`src/rtl/bus_width_pkg.sv`:
```
// Shared types and helpers for the bus width downsizer: FSM state encoding
// and beat-pointer width calculation.
package bus_width_pkg;

  typedef enum logic {
    EMPTY = 1'b0,
    BUSY  = 1'b1
  } state_t;

  // A one-bit pointer is still needed when the ratio is 2 or less.
  function automatic int ptr_width(input int ratio);
    return (ratio > 2) ? $clog2(ratio) : 1;
  endfunction

endpackage

```
`src/rtl/bus_width_downsizer.sv`:
```
// Splits each SIZE_IN-bit word into SIZE_IN/SIZE_OUT narrow beats, MSB or LSB slice first.
// Optional out_last port is built when BUS_WIDTH_DOWNSIZER_LAST_EN is defined.
module bus_width_downsizer
  import bus_width_pkg::*;
#(
  parameter int SIZE_IN    = 32,
  parameter int SIZE_OUT   = 8,
  parameter int BIG_ENDIAN = 1
) (
  input  logic                clk,
  input  logic                reset,
  input  logic                in_valid,
  output logic                in_ready,
  input  logic [SIZE_IN-1:0]  in,
  output logic                out_valid,
  input  logic                out_ready,
`ifdef BUS_WIDTH_DOWNSIZER_LAST_EN
  output logic                out_last,
`endif
  output logic [SIZE_OUT-1:0] out
);

  localparam int RATIO = SIZE_IN / SIZE_OUT;
  localparam int PTR_W = ptr_width(RATIO);
  localparam logic [PTR_W-1:0] LAST_K = PTR_W'(RATIO - 1);

  if ((SIZE_IN % SIZE_OUT) != 0 || RATIO < 2) begin : g_bad_ratio
    $error("bus_width_downsizer: SIZE_IN must be a multiple of SIZE_OUT with ratio >= 2");
  end

  state_t             state, state_n;
  logic [PTR_W-1:0]   k, k_n;
  logic [SIZE_IN-1:0] word, word_n;
  logic [PTR_W-1:0]   sel;
  logic               last_beat;

  assign last_beat = (k == LAST_K);

  always_ff @(posedge clk) begin
    if (reset) begin
      state <= EMPTY;
      k     <= '0;
      word  <= '0;
    end else begin
      state <= state_n;
      k     <= k_n;
      word  <= word_n;
    end
  end

  always_comb begin
    state_n   = state;
    k_n       = k;
    word_n    = word;
    out_valid = 1'b0;
    in_ready  = 1'b0;
    case (state)
      EMPTY: begin
        in_ready = 1'b1;
        if (in_valid) begin
          state_n = BUSY;
          k_n     = '0;
          word_n  = in;
        end
      end
      BUSY: begin
        out_valid = 1'b1;
        in_ready  = last_beat && out_ready;
        if (out_ready) begin
          if (!last_beat) begin
            k_n = k + PTR_W'(1);
          end else if (in_valid) begin
            // Reload on the last beat so words stream without a bubble.
            k_n    = '0;
            word_n = in;
          end else begin
            state_n = EMPTY;
            k_n     = '0;
          end
        end
      end
      default: begin
        state_n = EMPTY;
        k_n     = '0;
      end
    endcase
  end

  assign sel = (BIG_ENDIAN != 0) ? (LAST_K - k) : k;

  always_comb begin
    out = '0;
    for (int j = 0; j < RATIO; j++) begin
      if (sel == PTR_W'(j)) out = word[j*SIZE_OUT +: SIZE_OUT];
    end
  end

`ifdef BUS_WIDTH_DOWNSIZER_LAST_EN
  assign out_last = out_valid && last_beat;
`endif

endmodule

```
`config.mk`:
```
export PLATFORM = ihp-sg13g2
export DESIGN_NAME = bus_width_downsizer
export DESIGN_NICKNAME = d
export VERILOG_FILES = /design/src/rtl/bus_width_pkg.sv /design/src/rtl/bus_width_downsizer.sv
export SDC_FILE = /design/constraint.sdc
export NUM_CORES = 1
export LEC_CHECK = 0
export ABC_CLOCK_PERIOD_IN_PS = 3550
export BUFFER_PORTS_ARGS = -buffer_cell sg13g2_buf_4
export CORE_MARGIN = 20
export CORE_UTILIZATION = 59
export CTS_CLUSTER_SIZE = 7
export DETAILED_ROUTE_END_ITERATION = 8
export PLACE_DENSITY = 0.93
export SLEW_MARGIN = 40
export SYNTH_ARGS = -nofsm -noshare
export SYNTH_HDL_FRONTEND = slang
export SYNTH_SLANG_ARGS = --single-unit
```
`constraint.sdc`:
```
create_clock -name clk -period 3.55 [get_ports clk]
set_clock_uncertainty 0.15 [all_clocks]
set_input_delay 0.71 -clock clk [delete_from_list [all_inputs] [get_ports clk]]
set_output_delay 0.71 -clock clk [all_outputs]
set_load 0.02 [all_outputs]
```
`ihp-sg13g2_excerpts/config.mk`:
```
# Excerpt of ihp-sg13g2/config.mk
# A value set with ?= is a default, which the design's own settings replace.
export DONT_USE_CELLS += \
sg13g2_lgcp_1 \
sg13g2_sighold \
sg13g2_slgcp_1 \
sg13g2_dfrbp_2
export CORE_MARGIN ?= 17.5
export PLACE_DENSITY ?= 0.65
export MIN_ROUTING_LAYER    ?= Metal2
export MAX_ROUTING_LAYER    ?= Metal5
```
`ihp-sg13g2_excerpts/tech.lef`:
```
# Excerpt of ihp-sg13g2/lef/sg13g2_tech.lef
LAYER Metal2
  TYPE ROUTING ;
  DIRECTION VERTICAL ;
  PITCH 0.48 ;
  WIDTH 0.20 ;
END Metal2
LAYER Metal3
  TYPE ROUTING ;
  DIRECTION HORIZONTAL ;
  PITCH 0.42 ;
  WIDTH 0.20 ;
END Metal3
LAYER Metal4
  TYPE ROUTING ;
  DIRECTION VERTICAL ;
  PITCH 0.48 ;
  WIDTH 0.20 ;
END Metal4
LAYER Metal5
  TYPE ROUTING ;
  DIRECTION HORIZONTAL ;
  PITCH 0.42 ;
  WIDTH 0.20 ;
END Metal5
# Excerpt of ihp-sg13g2/lef/sg13g2_stdcell.lef
SITE CoreSite
  CLASS CORE ;
  SIZE 0.48 BY 3.78 ;
END CoreSite
```
`ihp-sg13g2_excerpts/setRC.tcl`:
```
# Excerpt of ihp-sg13g2/setRC.tcl
# Resistance in kohm and capacitance in pF, per um of wire. Final timing uses extracted values instead.
set_layer_rc -layer Metal2 -resistance 2.53519E-03 -capacitance 1.69121E-04
set_layer_rc -layer Metal3 -resistance 1.54329E-03 -capacitance 1.82832E-04
set_layer_rc -layer Metal4 -resistance 6.31424E-04 -capacitance 1.66454E-04
set_layer_rc -layer Metal5 -resistance 6.84051E-04 -capacitance 8.57431E-05
set_wire_rc -signal -resistance 2.07259E-03 -capacitance 1.73072E-04
set_wire_rc -clock -resistance 2.48603E-03 -capacitance 1.44812E-04
```
`ihp-sg13g2_excerpts/cells.lib`:
```
/* Excerpt of the cell library that the flow read, with its values unchanged. Cells: for some kinds
   of gate, the type with the most total area after synthesis of run 1. Some cells of the worst
   setup path after synthesis of run 1 are included. Some of that path's arcs have their delay
   table, in full. Further tables are examples, with their first few index points only. Other cells,
   attributes and tables are omitted. */
/* ihp-sg13g2/lib/sg13g2_stdcell_typ_1p20V_25C.lib */
library (sg13g2_stdcell_typ_1p20V_25C) {
  delay_model : table_lookup;
  capacitive_load_unit (1,pf);
  leakage_power_unit : "1pW";
  time_unit : "1ns";
  voltage_unit : "1V";
  nom_temperature : 25;
  nom_voltage : 1.2;
  operating_conditions (sg13g2_stdcell_typ_1p20V_25C) {
    process : 1;
    temperature : 25;
    voltage : 1.2;
  }
  lu_table_template (TIMING_DELAY_7x7ds1) {
    variable_1 : input_net_transition;
    variable_2 : total_output_net_capacitance;
  }
  power_lut_template (passive_POWER_7x1ds1) {
    variable_1 : input_transition_time;
  }
  cell (sg13g2_dfrbpq_1) {
    area : 48.9888;
    cell_leakage_power : 510.516;
    pin (Q) {
      direction : "output";
      function : "IQ";
      max_capacitance : 0.3;
    }
    pin (CLK) {
      direction : "input";
      capacitance : 0.00276968;
      internal_power () {
        rise_power (passive_POWER_7x1ds1) {
          index_1 ("0.0186, 0.0966, 0.174");
          values ( \
            "0.0110468, 0.0106605, 0.0106869" \
          );
        }
      }
    }
    pin (D) {
      direction : "input";
      capacitance : 0.00141962;
    }
    pin (RESET_B) {
      direction : "input";
      capacitance : 0.00508666;
    }
    ff (IQ,IQN) {
      clear : "RESET_B'";
      clocked_on : "CLK";
      next_state : "D";
    }
  }
  cell (sg13g2_mux2_1) {
    area : 18.144;
    cell_leakage_power : 246.339;
    pin (X) {
      direction : "output";
      function : "(!S*A0)+(S*A1)";
      max_capacitance : 0.3;
    }
    pin (A0) {
      direction : "input";
      capacitance : 0.00278055;
    }
    pin (A1) {
      direction : "input";
      capacitance : 0.00288461;
    }
    pin (S) {
      direction : "input";
      capacitance : 0.00505031;
    }
  }
  cell (sg13g2_nand2_1) {
    area : 7.2576;
    pin (Y) {
      direction : "output";
      function : "!(A*B)";
      max_capacitance : 0.3;
      timing () {
        related_pin : "B";
        timing_sense : negative_unate;
        timing_type : combinational;
        cell_rise (TIMING_DELAY_7x7ds1) {
          index_1 ("0.0186, 0.0966, 0.174, 0.3294, 0.6408, 1.263, 2.5074");
          index_2 ("0.001, 0.0234, 0.039, 0.0648, 0.108, 0.18, 0.3");
          values ( \
            "0.0264791, 0.090237, 0.133536, 0.204924, 0.324401, 0.523744, 0.855106", \
            "0.0522366, 0.133473, 0.178013, 0.249646, 0.36911, 0.568743, 0.899858", \
            "0.0659379, 0.1681, 0.217453, 0.29175, 0.411651, 0.610547, 0.942475", \
            "0.0840519, 0.222351, 0.284003, 0.369849, 0.497313, 0.699015, 1.03054", \
            "0.106256, 0.301444, 0.384298, 0.495999, 0.649235, 0.869541, 1.20945", \
            "0.131124, 0.403961, 0.522651, 0.673976, 0.877915, 1.15026, 1.53505", \
            "0.154918, 0.530652, 0.699457, 0.919187, 1.20134, 1.57142, 2.06205" \
          );
        }
      }
    }
    pin (A) {
      direction : "input";
      capacitance : 0.00288593;
    }
    pin (B) {
      direction : "input";
      capacitance : 0.00297812;
    }
  }
  cell (sg13g2_nand3_1) {
    area : 9.072;
    pin (Y) {
      direction : "output";
      function : "!(A*B*C)";
      max_capacitance : 0.3;
      timing () {
        related_pin : "C";
        timing_sense : negative_unate;
        timing_type : combinational;
        cell_fall (TIMING_DELAY_7x7ds1) {
          index_1 ("0.0186, 0.0966, 0.174, 0.3294, 0.6408, 1.263, 2.5074");
          index_2 ("0.001, 0.0234, 0.039, 0.0648, 0.108, 0.18, 0.3");
          values ( \
            "0.0571511, 0.192513, 0.285443, 0.439264, 0.696317, 1.12471, 1.839", \
            "0.0828929, 0.223763, 0.317191, 0.471129, 0.728545, 1.15743, 1.87152", \
            "0.099889, 0.250183, 0.344842, 0.499122, 0.756678, 1.18554, 1.8998", \
            "0.123249, 0.295429, 0.395541, 0.55316, 0.811579, 1.24064, 1.95658", \
            "0.153729, 0.37037, 0.482429, 0.65214, 0.919915, 1.35218, 2.06685", \
            "0.191117, 0.4857, 0.621321, 0.817591, 1.11162, 1.56554, 2.29138", \
            "0.248953, 0.650458, 0.832689, 1.07665, 1.42319, 1.93123, 2.70611" \
          );
        }
      }
    }
    pin (A) {
      direction : "input";
      capacitance : 0.00287977;
    }
    pin (B) {
      direction : "input";
      capacitance : 0.00300949;
    }
    pin (C) {
      direction : "input";
      capacitance : 0.00297917;
    }
  }
  cell (sg13g2_nor2b_1) {
    area : 9.072;
    cell_leakage_power : 130.258;
    pin (Y) {
      direction : "output";
      function : "!(A+!B_N)";
      max_capacitance : 0.3;
    }
    pin (A) {
      direction : "input";
      capacitance : 0.00292348;
    }
    pin (B_N) {
      direction : "input";
      capacitance : 0.00226593;
    }
  }
}
```
The excerpt's cells in the synthesized netlist of run 1:

Cells by type
* dfrbpq_1: number 35, area of all instances 1714.6 um2
* nor2b_1: number 65, area of all instances 589.7 um2
* mux2_1: number 32, area of all instances 580.6 um2
* nand2_1: number 3, area of all instances 21.8 um2
* nand3_1: number 2, area of all instances 18.1 um2
* types not in the excerpt (13): number 32, area of all instances 591.5 um2
* all cells: number 169, area of all instances 3516.3 um2

Worst setup path after synthesis of run 1, arc by arc:

OpenSTA, ideal clock, no wires.

* path type: input -> output
* input arrival: 0.7100 ns

Arcs
* nand3_1: timing arc C->Y, edge in and out rise->fall, input slew 0.0000 ns, load capacitance 0.0088 pF, arc delay 0.0980 ns
* nand2_1: timing arc B->Y, edge in and out fall->rise, input slew 0.0992 ns, load capacitance 0.0231 pF, arc delay 0.1335 ns

* data arrival time: 0.9415 ns
* data required time: 2.6900 ns
* slack: 1.7485 ns

==> results of run 1 <==
==> worst max-delay path by stage <==
| stage | slack, ns | from | cells past startpoint | to |
|---|---|---|---|---|
| after floorplan | 1.75 | out_ready | 2 | in_ready |
| after global placement | 1.59 | out_ready | 4 | in_ready |
| after CTS | 1.40 | k[0] | 4 | in_ready |
| after detailed placement | 1.56 | out_ready | 4 | in_ready |
| after global routing | 1.30 | k[0] | 4 | in_ready |
| final | 1.41 | k[0] | 4 | in_ready |
==> report_power, final <==
group          switching, mW  internal [mW]
registers            0.00888          0.561
clock network         0.0909         0.0969
logic                 0.0384         0.0728
==> logic make-up after synthesis <==
| kind of cell | share of synthesized area (%) |
|---|---|
| simple gates | 18.7 |
| other cells | 0.206 |
| compound gates | 1.60 |
| mux | 25.2 |
| buf+inv | 5.57 |
| flops | 48.8 |
==> cell usage in the layout (no fill, tap or decap), types with 2 or more instances in the layout <==
cell      instances
nand3_1           2
nand2_1           3
tiehi            35
buf_4            54
mux4_1            8
inv_1             7
a21oi_1           2
dfrbpq_1         35
mux2_1           32
nor2b_1          65
nor2_1            2
buf_1            15
==> area by class of cell <==
class	count	area (um^2)	area share [%]
Inverter	2	10.9	0.242
Clock inverter	5	27.2	0.605
Clock buffer	9	131	2.90
Sequential cell	35	1710	38.1
Tie cell	35	254	5.65
Multi-Input combinational cell	118	1600	35.5
Timing Repair Buffer	60	762	16.9
==> stage by stage <==
| stage | hold slack [ns] | instances | setup WS, ns | utilization [%] |
|---|---|---|---|---|
| floorplan | 0.163 | 203 | 1.75 | - |
| global placement | 0.222 | 250 | 1.59 | 78.7 |
| detailed placement | 0.223 | 250 | 1.56 | 78.7 |
| CTS | 0.237 | 264 | 1.40 | 81.5 |
| global route | 0.246 | 264 | 1.30 | 81.5 |
| finish | 0.235 | 264 | 1.41 | 81.5 |
==> metal layers <==
metal,GRT usage (%),vias to the layer above
Metal1,-,755
Metal2,18.0,526
Metal3,8.98,7
Metal4,0,0
Metal5,0,-
==> worst max-delay path: stages, from the launching register on <==
cell and delay (ns):
dfrbpq_1 0.36, buf_1 0.29, nand3_1 0.19, nand2_1 0.10, buf_4 0.12
==> registers in the layout, indices dropped and copies added, names as in the netlist <==
name / flops
k: 2
word: 32
state: 1
==> flow_metrics.py, run 1 <==
metrics = {
    "timing": {
        "hold_viol": 0,
        "tightest_slew_ns": 0.287,
        "finalSetupViolations": 0,
        "fmax_mhz": 468,
        "tns_ns": 0,
        "layout_worst_path_cycle_share_pct": 60.2,
        "drv_fanout": 0,
        "relSlewSlack_pct": 88.6,
        "rsz0062_at_grt": "no",
        "period_minus_slack_ns": 2.14,
        "maxSlewViolCount": 0,
    },
    "yosys": {
        "synthCells": 169,
        "synth_cell_types": 18,
        "ys_seq_area_share_pct": 48.8,
        "yosys-top-cells-count": "nor2b_1 (65), dfrbpq_1 (35), mux2_1 (32)",
        "ys_seq_elements": 35,
        "ys.flop_type": "dfrbpq_1",
        "yosysWarnings": 1,
        "avgSynthCellArea_um2": 20.8,
        "synth_top_cell_by_area": "dfrbpq_1",
        "synthTopCellsByArea": "dfrbpq_1 (49%), nor2b_1 (17%), mux2_1 (17%)",
        "synth_top_area_share_pct": 48.8,
        "netlist_area_um2": 3520,
        "yosysMostFrequentCell": "nor2b_1",
    },
    "critical_path": {
        "required_ns": 2.69,
        "r2r_start": "k[0]",
        "timing.rr.end": "word[21]",
        "ff2ff_path_depth": 5,
        "cp-start-kind": "register",
        "path_class": "reg -> out",
        "r2r_slack_ns": 1.78,
        "end_kind": "output port",
        "worstPathMaxFanout": 8,
        "cp.arrival_ns": 1.28,
    },
    "worst_hold_path": {
        "hold_class": "reg -> reg",
        "hold_path_depth": 2,
        "hold_end": "word[5]",
        "min_from": "word[5]",
    },
    "global_route": {
        "antenna_found_initial": 0,
        "grt_max_degree": 9,
        "grt_pass1_vias": 1434,
        "groute.usage.overall_pct": 6.45,
        "grt_pass1_wl_um": 9630,
        "grt_overflow": 0,
    },
    "die": {
        "start_util_pct": 63.7,
        "taps": 0,
        "die_w_um": 117,
        "ios": 46,
        "coreArea_um2": 5520,
        "placementRows": 19,
        "fp.dieArea_um2": 13700,
        "die_y_um": 117,
    },
    "drt": {
        "num_vias": 1288,
        "viasPerCell": 4.88,
        "wl_metal3_um": 2340,
        "wire_per_inst_um": 22.1,
        "antenna_left": 0,
        "drc_errors": 0,
        "routed_wl_um": 5840,
        "routed.top_layer": "Metal4",
        "wl_metal4_um": 43,
        "firstDrtPassIters": 4,
        "wl_metal2_um": 3460,
        "drt_iter0_markers": 62,
    },
    "cts": {
        "ctsResizeCount": 0,
        "h-tree-depth": 3,
        "root_buffer": "buf_4",
        "cts_sinks": 35,
        "insertion_delay_ns": 0.22,
        "clkTransAtPathRegs_ns": 0.04,
        "numCtsBuffers": 9,
        "holdBufCountCts": 0,
        "postCtsSetupBuffers": 0,
        "cts_tree": "done",
        "cts_buffer_depth": 2,
    },
    "cells_and_area": {
        "drive_above_1_share_pct": 20.8,
        "n_fill_cell": 212,
        "antenna_cells": 0,
        "syn_to_final_growth_pct": 27.9,
        "fin_nets": 297,
        "final_area_um2": 4500,
    },
    "placement": {
        "post-dp-hpwl_um": 4720,
        "gp_congestion": 0.513,
        "io_buffers": 45,
        "post_dp_cell_area_um2": 4340,
    },
    "run_status": {
        "outcome": "completed",
    },
    "power_and_ir_drop": {
        "total_power_mw": 0.869,
        "vdd_drop_max_v": 0.00101,
        "p_leak_nw": 96.2,
        "pwr_density_cell_nw_per_um2": 193,
    },
    "run": {
        "drv_cap": 0,
    },
}
No activity file was read; power rests on OpenSTA's default activity.
==> run 2, diff against run 1 <==
--- a/config.mk
+++ b/config.mk
@@ -5,13 +5,14 @@
 export SDC_FILE = /design/constraint.sdc
 export NUM_CORES = 1
 export LEC_CHECK = 0
-export ABC_CLOCK_PERIOD_IN_PS = 3550
+export ABC_AREA = 1
+export ABC_CLOCK_PERIOD_IN_PS = 2100
 export BUFFER_PORTS_ARGS = -buffer_cell sg13g2_buf_4
 export CORE_MARGIN = 20
-export CORE_UTILIZATION = 59
+export CORE_UTILIZATION = 55
 export CTS_CLUSTER_SIZE = 7
 export DETAILED_ROUTE_END_ITERATION = 8
-export PLACE_DENSITY = 0.93
+export PLACE_DENSITY = 0.87
 export SLEW_MARGIN = 40
 export SYNTH_ARGS = -nofsm -noshare
 export SYNTH_HDL_FRONTEND = slang
==> constraint.sdc (replaced) <==
create_clock -name clk -period 2.1 [get_ports clk]
set_clock_uncertainty 0.15 [all_clocks]
set_input_delay 0.42 -clock clk [delete_from_list [all_inputs] [get_ports clk]]
set_output_delay 0.42 -clock clk [all_outputs]
set_load 0.02 [all_outputs]
==> run 2 against run 1 <==
- sequential cell count unchanged
- combinational power is 110% higher
- global-route usage up 0.92 points
- worst hold slack got worse by 0.054 ns
- routed wire length up 22%
- setup slack got worse by 1.0 ns
- critical path depth stayed put
- sequential power grew 72%
- first-iteration DRC count increased by 37%
- core utilization down 5.3 points
- via count increased by 43%
- cell area is 4.0% higher
- largest power group unchanged
==> flow_metrics.py, run 2 <==
metrics = {
    "critical_path": {
        "critPathLaunch": "k[0]",
        "r2r_slack_ns": 0.76,
        "cp.arrival_ns": 1.16,
        "timing.rr.end": "word[12]",
        "cp-start-kind": "register",
        "r2r_start": "k[0]",
        "ff2ff_path_depth": 7,
        "cp_cell_sequence": "nor2b_1, a22oi_1, nand2_1, buf_4",
        "end_kind": "output port",
        "worstPathMaxFanout": 8,
        "cp_slowest_cell": "nor2b_1",
        "required_ns": 1.53,
        "path_class": "reg -> out",
        "cp_slowest_stage_delay_ns": 0.37,
    },
    "global_route": {
        "groute.usage.overall_pct": 7.37,
        "antenna_found_initial": 0,
        "grt_overflow": 0,
        "grt_pass1_vias": 1939,
        "grt_max_degree": 9,
        "grt_pass1_wl_um": 11800,
    },
    "yosys": {
        "synthTopCellsByArea": "dfrbpq_1 (47%), nand4_1 (9.6%), nor2b_1 (8.7%)",
        "ys_seq_elements": 35,
        "yosysMostFrequentCell": "nand2_1",
        "synth_cell_types": 16,
        "synth_simple_gate_area_share_pct": 36.1,
        "synth_top_cell_by_area": "dfrbpq_1",
        "synth_compound_area_share_pct": 6.22,
        "yosys-top-cells-count": "nand2_1 (43), inv_1 (37), dfrbpq_1 (35), nor2b_1 (35)",
        "synth_top_area_share_pct": 47.1,
        "synth_comb_area_leader": "simple AND/OR/NAND/NOR gates",
        "yosysWarnings": 1,
        "synthMuxAreaShare_pct": 0,
        "ys_seq_area_share_pct": 47.1,
        "synthCells": 259,
        "synth_xor_area_share_pct": 0,
        "avgSynthCellArea_um2": 14.1,
        "ys.flop_type": "dfrbpq_1",
        "netlist_area_um2": 3640,
    },
    "timing": {
        "drv_fanout": 0,
        "finalSetupViolations": 0,
        "rsz0062_at_grt": "no",
        "layout_worst_path_cycle_share_pct": 82.2,
        "fmax_mhz": 580,
        "holdWs_ns": 0.181,
        "maxSlewViolCount": 0,
        "hold_viol": 0,
        "relSlewSlack_pct": 85.2,
        "timing.final.ws_setup_ns": 0.375,
        "tns_ns": 0,
        "tightest_slew_ns": 0.372,
        "period_minus_slack_ns": 1.73,
    },
    "cells_and_area": {
        "multi_input_comb_area_um2": 1540,
        "drive_above_1_share_pct": 16.0,
        "largest_reg_flops": 32,
        "finalNonFillerCells": 356,
        "fin_nets": 389,
        "final_common_cell": "buf_4",
        "final_area_um2": 4680,
        "regMostFlops": "word",
        "syn_to_final_growth_pct": 28.5,
        "fin_util_pct": 76.3,
        "regArea_um2": 1710,
        "antenna_cells": 0,
        "layout_common_cells": "buf_4 (54), nand2_1 (43), inv_1 (42)",
        "reg.largest.list": "word: 32 flops, k: 2 flops, state: 1 flops",
        "n_fill_cell": 285,
    },
    "worst_hold_path": {
        "min_from": "k[1]",
        "hold_end": "k[1]",
        "hold_path_depth": 2,
        "hold_class": "reg -> reg",
    },
    "die": {
        "die_w_um": 121,
        "start_util_pct": 59.3,
        "die_y_um": 121,
        "coreArea_um2": 6130,
        "ios": 46,
        "placementRows": 20,
        "taps": 0,
        "fp.dieArea_um2": 14700,
    },
    "placement": {
        "io_buffers": 45,
        "gp_congestion": 0.523,
        "dp_slack_ns": 0.561,
        "post-dp-hpwl_um": 5770,
        "dp.cells": 342,
        "post_dp_cell_area_um2": 4520,
    },
    "cts": {
        "clkTransAtPathRegs_ns": 0.04,
        "numCtsBuffers": 9,
        "insertion_delay_ns": 0.22,
        "cts_buffer_depth": 2,
        "holdBufCountCts": 0,
        "ctsResizeCount": 0,
        "postCtsSetupBuffers": 0,
        "h-tree-depth": 3,
        "cts_tree": "done",
        "cts_sinks": 35,
        "root_buffer": "buf_4",
    },
    "power_and_ir_drop": {
        "p_leak_nw": 119,
        "vdd_drop_max_v": 0.00393,
        "total_power_mw": 1.53,
        "pwr_density_cell_nw_per_um2": 327,
    },
    "drt": {
        "num_vias": 1843,
        "viasPerCell": 5.18,
        "firstDrtPassIters": 4,
        "routed_wl_um": 7130,
        "drc_errors": 0,
        "drt_iter0_markers": 85,
        "antenna_left": 0,
        "wire_per_inst_um": 20.0,
    },
    "run": {
        "drv_cap": 0,
    },
    "run_status": {
        "outcome": "completed",
    },
}
==> run 2: cell count changes after synthesis, moves of 2 or more <==
cell	before	now
nand2b_1	0	32
a21oi_1	2	4
nand2_2	0	2
a22oi_1	0	15
nand2_1	3	43
buf_1	7	13
inv_1	2	37
nor2b_1	65	35
nand4_1	0	32
mux2_1	32	0
mux4_1	8	0
o21ai_1	1	3
==> run 2: cells by family after synthesis <==
logic type,Yosys count
other cells,1
buf+inv,54
compound gates,22
flops,35
simple gates,147
==> run 2: power breakdown <==
group / switching (mW) / total, mW / internal, mW
registers: 0.0184 / 0.979 / 0.961
clock network: 0.157 / 0.321 / 0.164
logic: 0.105 / 0.230 / 0.125
total: 0.281 / 1.53 / 1.25
==> run 2: layout make-up <==
cell class / instances / area share [%]
clock buffer: 9 / 2.79
multi-input combinational: 169 / 33.0
sequential: 35 / 36.7
tie: 35 / 5.43
inverter: 37 / 4.31
clock inverter: 5 / 0.582
timing repair buffer: 66 / 17.3
==> run 2: worst max path at each step <==
stage               end  slack [ns]
6_report         out[4]        0.37
5_1_grt          out[4]        0.22
4_1_cts          out[4]        0.35
3_5_place_dp   word[12]        0.56
3_3_place_gp   word[23]        0.60
2_1_floorplan  in_ready        0.86
==> run 2: routing by layer <==
metal / track usage (%) / vias to the layer above / routed length, um
Metal1: - / 1020 / -
Metal2: 19.4 / 788 / 4010
Metal3: 11.0 / 35 / 2920
Metal4: 0.230 / 0 / 199
Metal5: 0 / - / 0
==> run 2: critical path: cells and delay by family, from the launching register on <==
family	cells	cell delay, ns
compound gates	1	0.13
simple gates	2	0.44
flops	1	0.25
buf+inv	1	0.11
